$ cat config.mk
export PLATFORM = asap7
export DESIGN_NAME = div_arbiter
export DESIGN_NICKNAME = d
export VERILOG_FILES = /design/src/rtl/div_arbiter_pkg.sv /design/src/rtl/div_arbiter_rr_picker.sv /design/src/rtl/div_arbiter.sv
export SDC_FILE = /design/constraint.sdc
export NUM_CORES = 1
export LEC_CHECK = 0
export BUFFER_PORTS_ARGS = -buffer_cell BUFx2_ASAP7_75t_R
export CAP_MARGIN = 20
export CORE_MARGIN = 1.5
export CORE_UTILIZATION = 53
export CORNER = BC
export CTS_BUF_LIST = BUFx8_ASAP7_75t_R
export DETAILED_ROUTE_END_ITERATION = 7
export PLACE_DENSITY = 0.94
export SLEW_MARGIN = 10
export SYNTH_ARGS = -nofsm -noshare
export SYNTH_HDL_FRONTEND = slang
export SYNTH_SLANG_ARGS = --single-unit
$ cat constraint.sdc
# times in ps, capacitances in fF
create_clock -name clock -period 240 [get_ports clock]
set_clock_uncertainty 15 [all_clocks]
set_input_delay 48 -clock clock [delete_from_list [all_inputs] [get_ports clock]]
set_output_delay 48 -clock clock [all_outputs]
set_load 1 [all_outputs]
$ cat src/rtl/div_arbiter_pkg.sv
// ---------------------------------------------------------------------------
// div_arbiter_pkg
// Shared types and constants for the divider arbiter slice.
//   state_t          : sequencer states (RESPOND used only with DIV_ZERO_CHECK_EN)
//   N_REQ_DEFAULT    : default number of requesters
//   W_DEFAULT        : default operand / result width
//   MAX_REQ          : largest supported requester count
//   index_to_onehot  : requester index -> one-hot grant vector (MAX_REQ wide)
// ---------------------------------------------------------------------------
package div_arbiter_pkg;

  localparam int N_REQ_DEFAULT = 4;
  localparam int W_DEFAULT     = 16;
  localparam int MAX_REQ       = 8;

  typedef enum logic [2:0] {
    IDLE,
    ISSUE,
    WAIT_DONE,
    WAIT_RELEASE,
    RESPOND
  } state_t;

  function automatic logic [MAX_REQ-1:0] index_to_onehot(input logic [2:0] idx);
    logic [MAX_REQ-1:0] oh;
    oh      = '0;
    oh[idx] = 1'b1;
    return oh;
  endfunction

endpackage

$ cat src/rtl/div_arbiter_rr_picker.sv
// ---------------------------------------------------------------------------
// rr_picker
// Combinational round-robin search: finds the first set bit of req starting
// at ptr and wrapping around.
//   req   in  N_REQ           request levels
//   ptr   in  $clog2(N_REQ)   search start position
//   found out 1               any request present
//   index out $clog2(N_REQ)   selected requester (0 when found is low)
// ---------------------------------------------------------------------------
module rr_picker #(
  parameter int N_REQ = 4
) (
  input  logic [N_REQ-1:0]         req,
  input  logic [$clog2(N_REQ)-1:0] ptr,
  output logic                     found,
  output logic [$clog2(N_REQ)-1:0] index
);

  localparam int PW = $clog2(N_REQ);

  always_comb begin
    logic [PW:0]   sum;
    logic [PW-1:0] cidx;
    // NOTE: combinational outputs get a default before any branch so no path
    // leaves them unassigned (which would infer a latch); blocking '=' here.
    found = 1'b0;
    index = '0;
    sum   = '0;
    cidx  = '0;
    for (int k = 0; k < N_REQ; k++) begin
      // ptr + k modulo N_REQ; one extra bit holds the unwrapped sum
      sum = {1'b0, ptr} + (PW+1)'(k);
      if (sum >= (PW+1)'(N_REQ)) sum = sum - (PW+1)'(N_REQ);
      cidx = sum[PW-1:0];
      if (!found && req[cidx]) begin
        found = 1'b1;
        index = cidx;
      end
    end
  end

endmodule

$ cat src/rtl/div_arbiter.sv
// ---------------------------------------------------------------------------
// div_arbiter
// Round-robin arbiter/sequencer sharing one iterative divider among N_REQ
// requesters. Latches the granted operands, pulses div_comenzar, waits for
// div_finalizado, returns the quotient, then waits for the finish flag to
// drop before the next issue.
//
// Optional feature macro: DIV_ZERO_CHECK_EN
//   defined   : zero divisors bypass the divider (RESPOND state), result is
//               all-ones and req_error pulses with req_done.
//   undefined : zero divisors go to the divider; req_error tied to 0.
//
// Ports
//   clock           in   system clock
//   rst             in   asynchronous active-high reset
//   req_valid       in   N_REQ    request levels, held until req_done
//   req_dividendo   in   N_REQ*W  packed dividends, slice i = [i*W +: W]
//   req_divisor     in   N_REQ*W  packed divisors
//   req_done        out  N_REQ    one-hot completion pulse
//   req_error       out  N_REQ    divide-by-zero flag, with req_done
//   resultado       out  W        quotient, held until next req_done
//   busy            out  1        high whenever not IDLE
//   div_comenzar    out  1        divider start pulse
//   div_dividendo   out  W        divider operand
//   div_divisor     out  W        divider operand
//   div_finalizado  in   1        divider finish level
//   div_cociente    in   32       divider result, [W-1:0] used
// ---------------------------------------------------------------------------
module div_arbiter
  import div_arbiter_pkg::*;
#(
  parameter int N_REQ = N_REQ_DEFAULT,
  parameter int W     = W_DEFAULT
) (
  input  logic               clock,
  input  logic               rst,
  input  logic [N_REQ-1:0]   req_valid,
  input  logic [N_REQ*W-1:0] req_dividendo,
  input  logic [N_REQ*W-1:0] req_divisor,
  output logic [N_REQ-1:0]   req_done,
  output logic [N_REQ-1:0]   req_error,
  output logic [W-1:0]       resultado,
  output logic               busy,
  output logic               div_comenzar,
  output logic [W-1:0]       div_dividendo,
  output logic [W-1:0]       div_divisor,
  input  logic               div_finalizado,
  input  logic [31:0]        div_cociente
);

  localparam int PW = $clog2(N_REQ);

  state_t             state_q, state_d;
  logic [PW-1:0]      ptr_q, ptr_d;
  logic [PW-1:0]      grant_q, grant_d;
  logic [N_REQ-1:0]   req_done_q, req_done_d;
  logic [W-1:0]       resultado_q, resultado_d;
  logic               busy_q, busy_d;
  logic               div_comenzar_q, div_comenzar_d;
  logic [W-1:0]       div_dividendo_q, div_dividendo_d;
  logic [W-1:0]       div_divisor_q, div_divisor_d;
`ifdef DIV_ZERO_CHECK_EN
  logic [N_REQ-1:0]   req_error_q, req_error_d;
`endif

  logic               pick_found;
  logic [PW-1:0]      pick_idx;
  logic [W-1:0]       pick_dividendo;
  logic [W-1:0]       pick_divisor;

  // Upper quotient bits are never returned.
  logic unused_cociente_hi;
  assign unused_cociente_hi = ^div_cociente[31:W];

  rr_picker #(.N_REQ(N_REQ)) u_picker (
    .req   (req_valid),
    .ptr   (ptr_q),
    .found (pick_found),
    .index (pick_idx)
  );

  assign pick_dividendo = req_dividendo[pick_idx*W +: W];
  assign pick_divisor   = req_divisor[pick_idx*W +: W];

  function automatic logic [PW-1:0] next_ptr(input logic [PW-1:0] i);
    return (i == PW'(N_REQ-1)) ? '0 : i + 1'b1;
  endfunction

  always_comb begin
    state_d         = state_q;
    ptr_d           = ptr_q;
    grant_d         = grant_q;
    req_done_d      = '0;
    resultado_d     = resultado_q;
    div_comenzar_d  = 1'b0;
    div_dividendo_d = div_dividendo_q;
    div_divisor_d   = div_divisor_q;
`ifdef DIV_ZERO_CHECK_EN
    req_error_d     = '0;
`endif

    case (state_q)
      IDLE: begin
        if (pick_found) begin
          grant_d         = pick_idx;
          div_dividendo_d = pick_dividendo;
          div_divisor_d   = pick_divisor;
`ifdef DIV_ZERO_CHECK_EN
          if (pick_divisor == '0) begin
            // Answer directly; the divider is never started.
            state_d     = RESPOND;
            resultado_d = '1;
            req_done_d  = N_REQ'(index_to_onehot(3'(pick_idx)));
            req_error_d = N_REQ'(index_to_onehot(3'(pick_idx)));
            ptr_d       = next_ptr(pick_idx);
          end else begin
            state_d        = ISSUE;
            div_comenzar_d = 1'b1;
          end
`else
          state_d        = ISSUE;
          div_comenzar_d = 1'b1;
`endif
        end
      end
      // div_comenzar_q is high for the whole ISSUE cycle.
      ISSUE: state_d = WAIT_DONE;
      WAIT_DONE: begin
        if (div_finalizado) begin
          state_d     = WAIT_RELEASE;
          resultado_d = div_cociente[W-1:0];
          req_done_d  = N_REQ'(index_to_onehot(3'(grant_q)));
          ptr_d       = next_ptr(grant_q);
        end
      end
      // The finish flag is a level; issuing before it drops could let the
      // stale flag be mistaken for completion of the next operation.
      WAIT_RELEASE: begin
        if (!div_finalizado) state_d = IDLE;
      end
`ifdef DIV_ZERO_CHECK_EN
      RESPOND: state_d = IDLE;
`endif
      default: state_d = IDLE;
    endcase

    busy_d = (state_d != IDLE);
  end

  // NOTE: every flop here, operands included, is reset so the divider port
  // and all outputs read 0 immediately on rst, even mid-operation.
  always_ff @(posedge clock or posedge rst) begin
    if (rst) begin
      state_q         <= IDLE;
      ptr_q           <= '0;
      grant_q         <= '0;
      req_done_q      <= '0;
      resultado_q     <= '0;
      busy_q          <= 1'b0;
      div_comenzar_q  <= 1'b0;
      div_dividendo_q <= '0;
      div_divisor_q   <= '0;
`ifdef DIV_ZERO_CHECK_EN
      req_error_q     <= '0;
`endif
    end else begin
      // NOTE: non-blocking '<=' so every flop samples pre-edge values.
      state_q         <= state_d;
      ptr_q           <= ptr_d;
      grant_q         <= grant_d;
      req_done_q      <= req_done_d;
      resultado_q     <= resultado_d;
      busy_q          <= busy_d;
      div_comenzar_q  <= div_comenzar_d;
      div_dividendo_q <= div_dividendo_d;
      div_divisor_q   <= div_divisor_d;
`ifdef DIV_ZERO_CHECK_EN
      req_error_q     <= req_error_d;
`endif
    end
  end

  assign req_done      = req_done_q;
  assign resultado     = resultado_q;
  assign busy          = busy_q;
  assign div_comenzar  = div_comenzar_q;
  assign div_dividendo = div_dividendo_q;
  assign div_divisor   = div_divisor_q;
`ifdef DIV_ZERO_CHECK_EN
  assign req_error     = req_error_q;
`else
  assign req_error     = '0;
`endif

endmodule

==> results of run 1 <==
## per-layer routing
layer  vias up  global-route usage, %  part of all wire (%)
M1        2571                      -                     -
M2        3614                  24.91                    34
M3         619                  19.58                    44
M4         127                  3.088                    14
M5           0                  4.827                   7.2
M6           0                      0                     0
M7           -                      0                     0
## stage by stage
step	worst slack (ps)	area, sq um
finish	11.31	98.87
global route	8.534	98.87
CTS	13.55	98.87
detailed placement	3.865	96.65
global placement	4.451	96.65
floorplan	20.28	80.50
## power by group through the flow
stage	Clock, uW	Combinational [uW]	Sequential (uW)
after floorplan	0	1160	740
after global placement	0	1490	755
after detailed placement	0	1510	760
after CTS	370	1510	753
after global routing	382	1570	763
final	368	1510	752
## flip-flops by register name (all words and copies together), names as in the netlist
signal         count
busy               1
div_comenzar       1
div_dividendo     16
div_divisor       16
grant_q            2
ptr_q              2
req_done           4
resultado         16
state_q            2
## layout make-up
cell class / instances / area share [%]
clock buffers: 11 / 1.947
flip-flops and latches: 60 / 23.01
tie cells: 64 / 2.831
inverters: 66 / 2.949
clock inverters: 4 / 0.2949
multi-input cells: 387 / 47.23
repair buffers: 241 / 19.14
well taps: 88 / 2.595
## cells by family (layout without fill, tap and decap cells)
| group | count (synthesis) | count (layout) | share of synthesized area (%) |
|---|---|---|---|
| xor+xnor | 1 | 1 | 0.2062 |
| simple gates | 225 | 225 | 27.12 |
| flops | 60 | 60 | 29.24 |
| buf+inv | 135 | 322 | 10.63 |
| compound gates | 161 | 161 | 32.69 |
| other cells | 2 | 64 | 0.1125 |
## final timing paths
check / end / cells past startpoint / slack (ps)
min in group asynchronous: div_dividendo[0] / 2 / 10
hold / removal: state_q[0] / 3 / 9
hold reg to reg: state_q[0] / 1 / 31
setup reg to reg: div_dividendo[4] / 6 / 11
setup / recovery: div_dividendo[4] / 6 / 11
max in group asynchronous: resultado[4] / 3 / 134
## placed cells by master, fill, tap and decap left out, types with 4 or more instances in the layout
cell type and instances:
OA21x2 18, AND4x1 64, INVx1 64, BUFx6f 8, AND3x1 35, TIELOx1 4, BUFx3 28, DFFASRHQNx1 60
BUFx2 204, OA31x2 64, OA211x2 34, OR4x1 33, AO22x1 32, NOR2x1 34, BUFx8 11, AO21x1 7
TIEHIx1 60, OR2x2 17, AND2x2 35
## worst max-delay path, stage by stage (launching register included)
cell,delay [ps]
DFFASRHQNx1,55
BUFx6f,25
OA211x2,27
OAI21x1,18
BUFx6f,23
AND4x1,25
OR4x1,14
==> flow_summary.toml, run 1 <==
[synthesis]
synthDistinctLibCells = 26
yosysMostFrequentCell = "INVx1"
ys_top_cells_by_count = "INVx1, AND4x1, BUFx2, OA31x2, DFFASRHQNx1"
syn_area_sq_um = 77.78
synth_ff_type = "DFFASRHQNx1"
synth_top_area_share_pct = 29.24
syn_area_per_cell_sq_um = 0.1332
synth_area_leader_cell = "DFFASRHQNx1"
ys_async_sr_fraction_pct = 100.0
yosysSeqAreaShare_pct = 29.24
ys_ff_latch = 60
yosys_warnings = 1
yosys-top-cells-area = "DFFASRHQNx1, OA31x2, AND4x1, BUFx2, AO22x1"
syn_inst = 584

[floorplanning]
die_x_um = 15.11
initial_utilization_pct = 54.13
die_h_um = 15.11
rows = 44
boundaryPins = 225
die_area_sq_um = 228.4
core_sq_um = 143.7

[clock_network]
cts_tree = "done"
hold_buffers = 0
cts_sinks = 60
cts_root_buf = "BUFx8"
clk_pin_slew_worst_paths_ps = 11
clockBufferDepth = 2
post-cts-setup-buffers = 0
clock_latency_ps = 40
htreeDepth = 3
cts_buffers = 9
ctsResizeCount = 0

[layout]
final-seq-area_sq_um = 22.74
multi_input_area_sq_um = 46.70
final-instance-count-excl-fill = 921
layout-drive-gt1-share_pct = 51.38
final_util_pct = 68.80
area_growth_pct = 27.10
fin_nets = 996
nFillCells = 728
antennaDiodeCount = 0

[sta]
timing_max_transition_violations_final = 0
tightest_slew_ps = 104.0
period_minus_slack_ps = 228.7
setup-violations-final = 0
hold_viol_final = 0
min_period_over_period_pct = 95.29
timing.hold.ws_ps = 8.951
relSlewSlack_pct = 67.49
rsz0062_at_grt = "false"
fmax_ghz = 4.373
finalSetupTns_ps = 0

[worst_setup_path]
crit_path_start_kind = "flop"
crit_type = "flop to flop"
critPathMaxFanout = 32
crit_path_end_kind = "flop"
crit_start = "ptr_q[1]"
cp.arrival_ps = 239
regToRegStartpoint = "ptr_q[1]"
cp.required_ps = 251

[pwr]
clockPowerShare_pct = 14.0
p_switching_uw = 1053
power_frac_seq_pct = 28.6
ir_worst_vdd_mv = 6.776
power.density_nw_per_um2 = 26590
total_power_uw = 2629
internal_power_uw = 1576
sw_frac_of_total_pct = 40.06
p_comb_share_pct = 57.4
p_leak_uw = 0.05343

[routing]
m4_length_um = 300
wl_per_cell_um = 2.277
drtIter0Drc = 149
dr.pass1.iters = 4
drc = 0
num_vias = 6931
wl_m3_um = 928
vias_per_cell = 7.526
ant_nets = 0
wl_um = 2097
wl_m2_um = 717

[run]
drv_cap = 0

[min_path]
hold_path.class = "input pin to flop"
min_from = "div_finalizado"

[place]
dp_cells = 906
io_buffers = 204
gp_congestion = 0.5718
hpwl_um = 1618

[global_routing]
grt_pass1_vias = 6254
track_usage_pct = 10.68
overflow = 0
grt_max_degree = 76
grt_first_pass_wirelength_um = 3164

[outcome]
status = "complete, no violations"
Power figures use the tool's default switching activity.
==> run 2, diff against run 1 <==
- CORE_UTILIZATION: 53 -> 52
- CTS_BUF_LIST: BUFx8_ASAP7_75t_R -> BUFx16f_ASAP7_75t_R
- PLACE_DENSITY: 0.94 -> 0.92
==> run 2 against run 1 <==
Combinational power about the same. Sequential power about the same. Final area increased by 1.8%. First-iteration DRC count increased by 30%. Final cell count increased by 0.22%. Fmax fell by 1.7%. Register-to-register slack got worse by 4 ps. Wire length is 1.3% lower. Clock power is 57% higher. Critical endpoint is now div_dividendo[7].
==> flow_summary.toml, run 2 (synthesized netlist as in run 1, its figures left out) <==
[worst_setup_path]
cpPeakStageDelay_ps = 53
critPathSlowestCell = "DFFASRHQNx1"
critPathMaxFanout = 26
crit_path_end_kind = "flop"
crit_type = "flop to flop"
path_buf_inv = 2
path_delay_family = "compound AO/OA/AOI/OAI gates"
crit_chain = "BUFx6f, OA211x2, OA211x2, BUFx6f, OA31x2, OR4x1"
cp.required_ps = 255
cp.arrival_ps = 247
crit_path_start_kind = "flop"

[pwr]
clockPowerShare_pct = 20.3
internal_power_uw = 1727
p_leak_uw = 0.05526
p_comb_share_pct = 53.2
ir_worst_vdd_mv = 8.951
total_power_uw = 2842
sw_frac_of_total_pct = 39.23
power.density_nw_per_um2 = 28250
p_switching_uw = 1115
power_frac_seq_pct = 26.5

[sta]
setup_ws_ps = 7.266
hold_viol_final = 0
setup-violations-final = 0
fmax_ghz = 4.297
period_minus_slack_ps = 232.7
relSlewSlack_pct = 67.98
rsz0062_at_grt = "false"
min_period_over_period_pct = 96.97
tightest_slew_ps = 102.5
finalSetupTns_ps = 0
timing_max_transition_violations_final = 0

[place]
pre_cts_ws_ps = 6.150
hpwl_um = 1603
io_buffers = 204
gp_congestion = 0.5705

[layout]
mostFrequentLayoutCell = "BUFx2"
antennaDiodeCount = 0
layout-drive-gt1-share_pct = 51.62
fin_nets = 997
multi_input_area_sq_um = 46.71
final-seq-area_sq_um = 22.74
final_util_pct = 69.39
nFillCells = 719
mostFrequentLayoutCells = "BUFx2, INVx1, AND4x1, OA31x2"
area_growth_pct = 29.34

[clock_network]
cts_buffers = 9
cts_sinks = 60
cts_root_buf = "BUFx16f"
clk_pin_slew_worst_paths_ps = 9
clock_latency_ps = 37
clockBufferDepth = 2
hold_buffers = 0
cts_tree = "done"
htreeDepth = 3
ctsResizeCount = 0
post-cts-setup-buffers = 0

[global_routing]
grt_pass1_vias = 6354
grt_max_degree = 35
grt_first_pass_wirelength_um = 3160
overflow = 0
track_usage_pct = 10.59

[run]
drv_cap = 0

[floorplanning]
die_area_sq_um = 232.0
rows = 44
boundaryPins = 225
die_h_um = 15.23
core_sq_um = 145.0
die_x_um = 15.23
initial_utilization_pct = 53.65

[routing]
wl_per_cell_um = 2.243
ant_nets = 0
drc = 0
drtIter0Drc = 194
wl_um = 2070
dr.pass1.iters = 4
vias_per_cell = 7.413
num_vias = 6842

[min_path]
hold_path.class = "input pin to async pin"

[outcome]
status = "complete, no violations"
run 2: changes by cell type in the layout (fill, tap and decap cells not counted):
cell,previous run,this run
CKINVDCx5p33,0,1
INVx2,3,2
BUFx8,11,0
INVx4,1,2
INVx3,2,0
BUFx16f,0,9
AO21x2,0,1
BUFx3,28,23
AO21x1,7,6
BUFx6f,8,15
INVx5,0,4
BUFx24,1,0
run 2: final cells by class:
type                    count  share of cell area (%)
clock buffers               9                   2.870
multi-input cells         387                   46.43
clock inverters             7                  0.8986
inverters                  66                   2.899
well taps                  88                   2.551
flip-flops and latches     60                   22.61
tie cells                  64                   2.783
repair buffers            242                   18.96
run 2: worst paths after layout:
kind                       slack [ps]  depth (start not counted)          endpoint           start
max in group asynchronous         137                          3    div_divisor[5]             rst
min                                11                          2   div_divisor[14]             rst
min in group clock                 12                          3        state_q[0]  div_finalizado
max reg2reg                         7                          6  div_dividendo[7]        ptr_q[1]
max                                 7                          6  div_dividendo[7]        ptr_q[1]
min reg2reg                        30                          1        state_q[0]      state_q[1]
run 2: layer usage:
metal  wire length, um  track usage, %  up-vias  share of wire [%]
M1                   -               -     2574                  -
M2                 716           24.27     3569                 35
M3                 908           19.61      573                 44
M4                 289           3.147      126                 14
M5                 156           5.086        0                7.5
M6                   0               0        0                  0
M7                   0               0        -                  0
run 2: power by group through the flow:
| stage | sequential, uW | clock [uW] | combinational, uW |
|---|---|---|---|
| detailed placement | 758 | 0 | 1510 |
| global route | 763 | 589 | 1580 |
| CTS | 752 | 578 | 1510 |
| finish | 753 | 576 | 1510 |
| global placement | 754 | 0 | 1490 |
| floorplan | 740 | 0 | 1160 |
run 2: through the flow:
step	hold slack, ps	cells	area, sq um
6_report	11.14	923	100.6
5_1_grt	10.76	923	100.6
4_1_cts	10.81	923	100.6
3_5_place_dp	31.12	907	96.80
3_3_place_gp	30.36	907	96.80
2_1_floorplan	28.41	646	80.50
==> run 3, diff against run 2 <==
- CAP_MARGIN: 20 -> default
- CTS_BUF_LIST: BUFx16f_ASAP7_75t_R -> default
==> run 3 against run 2 <==
Non-clock buffer count is 2 higher. Die area did not move. Final area fell by 1.8%. Sequential share of layout area is 0.42 points higher. Critical path depth did not move. First-iteration DRC count increased by 14%. Clock power down 50%. Core utilization fell by 1.3 points. Count of clock-buffer cells in the layout stayed put. Critical endpoint unchanged. Largest cell class unchanged.
==> flow_summary.toml, run 3 (synthesized netlist as in run 1, its figures left out) <==
[sta]
timing_max_transition_violations_final = 0
tightest_slew_ps = 101.8
hold_viol_final = 0
fmax_ghz = 4.287
rsz0062_at_grt = "false"
setup-violations-final = 0
period_minus_slack_ps = 233.3
relSlewSlack_pct = 68.18
finalSetupTns_ps = 0
min_period_over_period_pct = 97.19

[outcome]
status = "complete, no violations"

[worst_setup_path]
cpPeakStageDelay_ps = 55
crit_path_end_kind = "flop"
crit_chain = "BUFx6f, OA211x2, OA211x2, BUFx6f, OA31x2, OR4x1"
critPathMaxFanout = 26
crit_type = "flop to flop"
crit_path_start_kind = "flop"
cp.required_ps = 267
critPathSlowestCell = "DFFASRHQNx1"
reg2regPathDepth = 6
cp.arrival_ps = 260

[clock_network]
htreeDepth = 3
cts_buffers = 9
cts_sinks = 60
post-cts-setup-buffers = 0
clockBufferDepth = 2
clock_latency_ps = 47
cts_tree = "done"
cts_root_buf = "BUFx4"
clk_pin_slew_worst_paths_ps = 20

[run]
drv_cap = 0

[routing]
m4_length_um = 292
wl_m2_um = 709
wl_um = 2051
num_vias = 6798
vias_per_cell = 7.349
drc = 0
drtIter0Drc = 221
topRoutingLayerUsed = "M5"
ant_nets = 0
dr.pass1.iters = 4
wl_m3_um = 901
wl_per_cell_um = 2.217

[global_routing]
grt_pass1_vias = 6313
overflow = 0
grt_first_pass_wirelength_um = 3150
grt_max_degree = 35
track_usage_pct = 10.55

[floorplanning]
rows = 44
boundaryPins = 225
core_sq_um = 145.0
die_x_um = 15.23
die_area_sq_um = 232.0
initial_utilization_pct = 53.65
die_h_um = 15.23

[place]
gp_congestion = 0.5705
io_buffers = 204
hpwl_um = 1603

[pwr]
power.density_nw_per_um2 = 25770
total_power_uw = 2545
ir_worst_vdd_mv = 7.168
p_leak_uw = 0.05309

[layout]
area_growth_pct = 26.99
final_util_pct = 68.13
mostFrequentLayoutCells = "BUFx2, INVx1, AND4x1, OA31x2"
antennaDiodeCount = 0
layout-drive-gt1-share_pct = 51.73
mostFrequentLayoutCell = "BUFx2"
fin_nets = 999

[min_path]
hold_path_depth = 3
hold_path.class = "input pin to flop"
run 3: cell types whose count changed in the layout (fill, tap and decap cells not counted):
cell | before | now
BUFx4 | 0 | 9
BUFx16f | 9 | 0
BUFx2 | 204 | 206
run 3: final cells by class:
type	instances	area, sq um
clock buffers	9	0.9185
clock inverters	7	0.9040
fillers	733	46.20
inverters	66	2.916
multi-input cells	387	46.71
flip-flops and latches	60	22.74
well taps	88	2.566
tie cells	64	2.799
repair buffers	244	19.22
run 3: what timing repair did:
| item | 4_1_cts | 5_1_grt |
|---|---|---|
| endpoints found under the setup margin | 0 | 2 |
| hold endpoints to repair | 3 | 0 |
| resized for setup | 0 | 1 |
| hold buffers | 2 | 0 |
run 3: power breakdown:
group	internal, uW	leakage, uW	total (uW)	switching (uW)
combinational	735	0.0449	1510	777
sequential	626	0.00698	747	121
clock	112	0.00124	287	174
run 3: worst paths after layout:
| check | startpoint | endpoint | slack, ps |
|---|---|---|---|
| min in group asynchronous | rst | div_divisor[14] | 11 |
| worst max register to register | ptr_q[1] | div_dividendo[7] | 7 |
| worst min-delay path | div_cociente[9] | resultado[9] | 7 |
| worst min register to register | state_q[1] | state_q[0] | 30 |
| max in group asynchronous | rst | div_divisor[5] | 138 |
| worst max-delay path | ptr_q[1] | div_dividendo[7] | 7 |
run 3: through the flow:
step / instance area (sq um) / instances / worst slack [ps] / hold slack, ps
2_1_floorplan: 80.50 / 646 / 20.28 / 28.41
3_3_place_gp: 96.80 / 907 / 6.049 / 30.36
3_5_place_dp: 96.80 / 907 / 6.150 / 31.12
4_1_cts: 98.76 / 925 / 8.366 / 6.599
5_1_grt: 98.78 / 925 / 1.812 / 4.882
6_report: 98.78 / 925 / 6.745 / 7.196
run 3: metal layers:
metal  vias up  global-route usage (%)
M4         123                   3.506
M1        2578                       -
M5           0                   4.430
M6           0                       0
M2        3548                   24.40
M3         549                   19.50
M7           -                       0
run 3: critical path: cells and delay by family, from the launching register on:
family	cells	cell delay (ps)
buffers and inverters	2	43
AOI/OAI and AO/OA	3	80
DFF	1	55
and+or+nand+nor	1	25
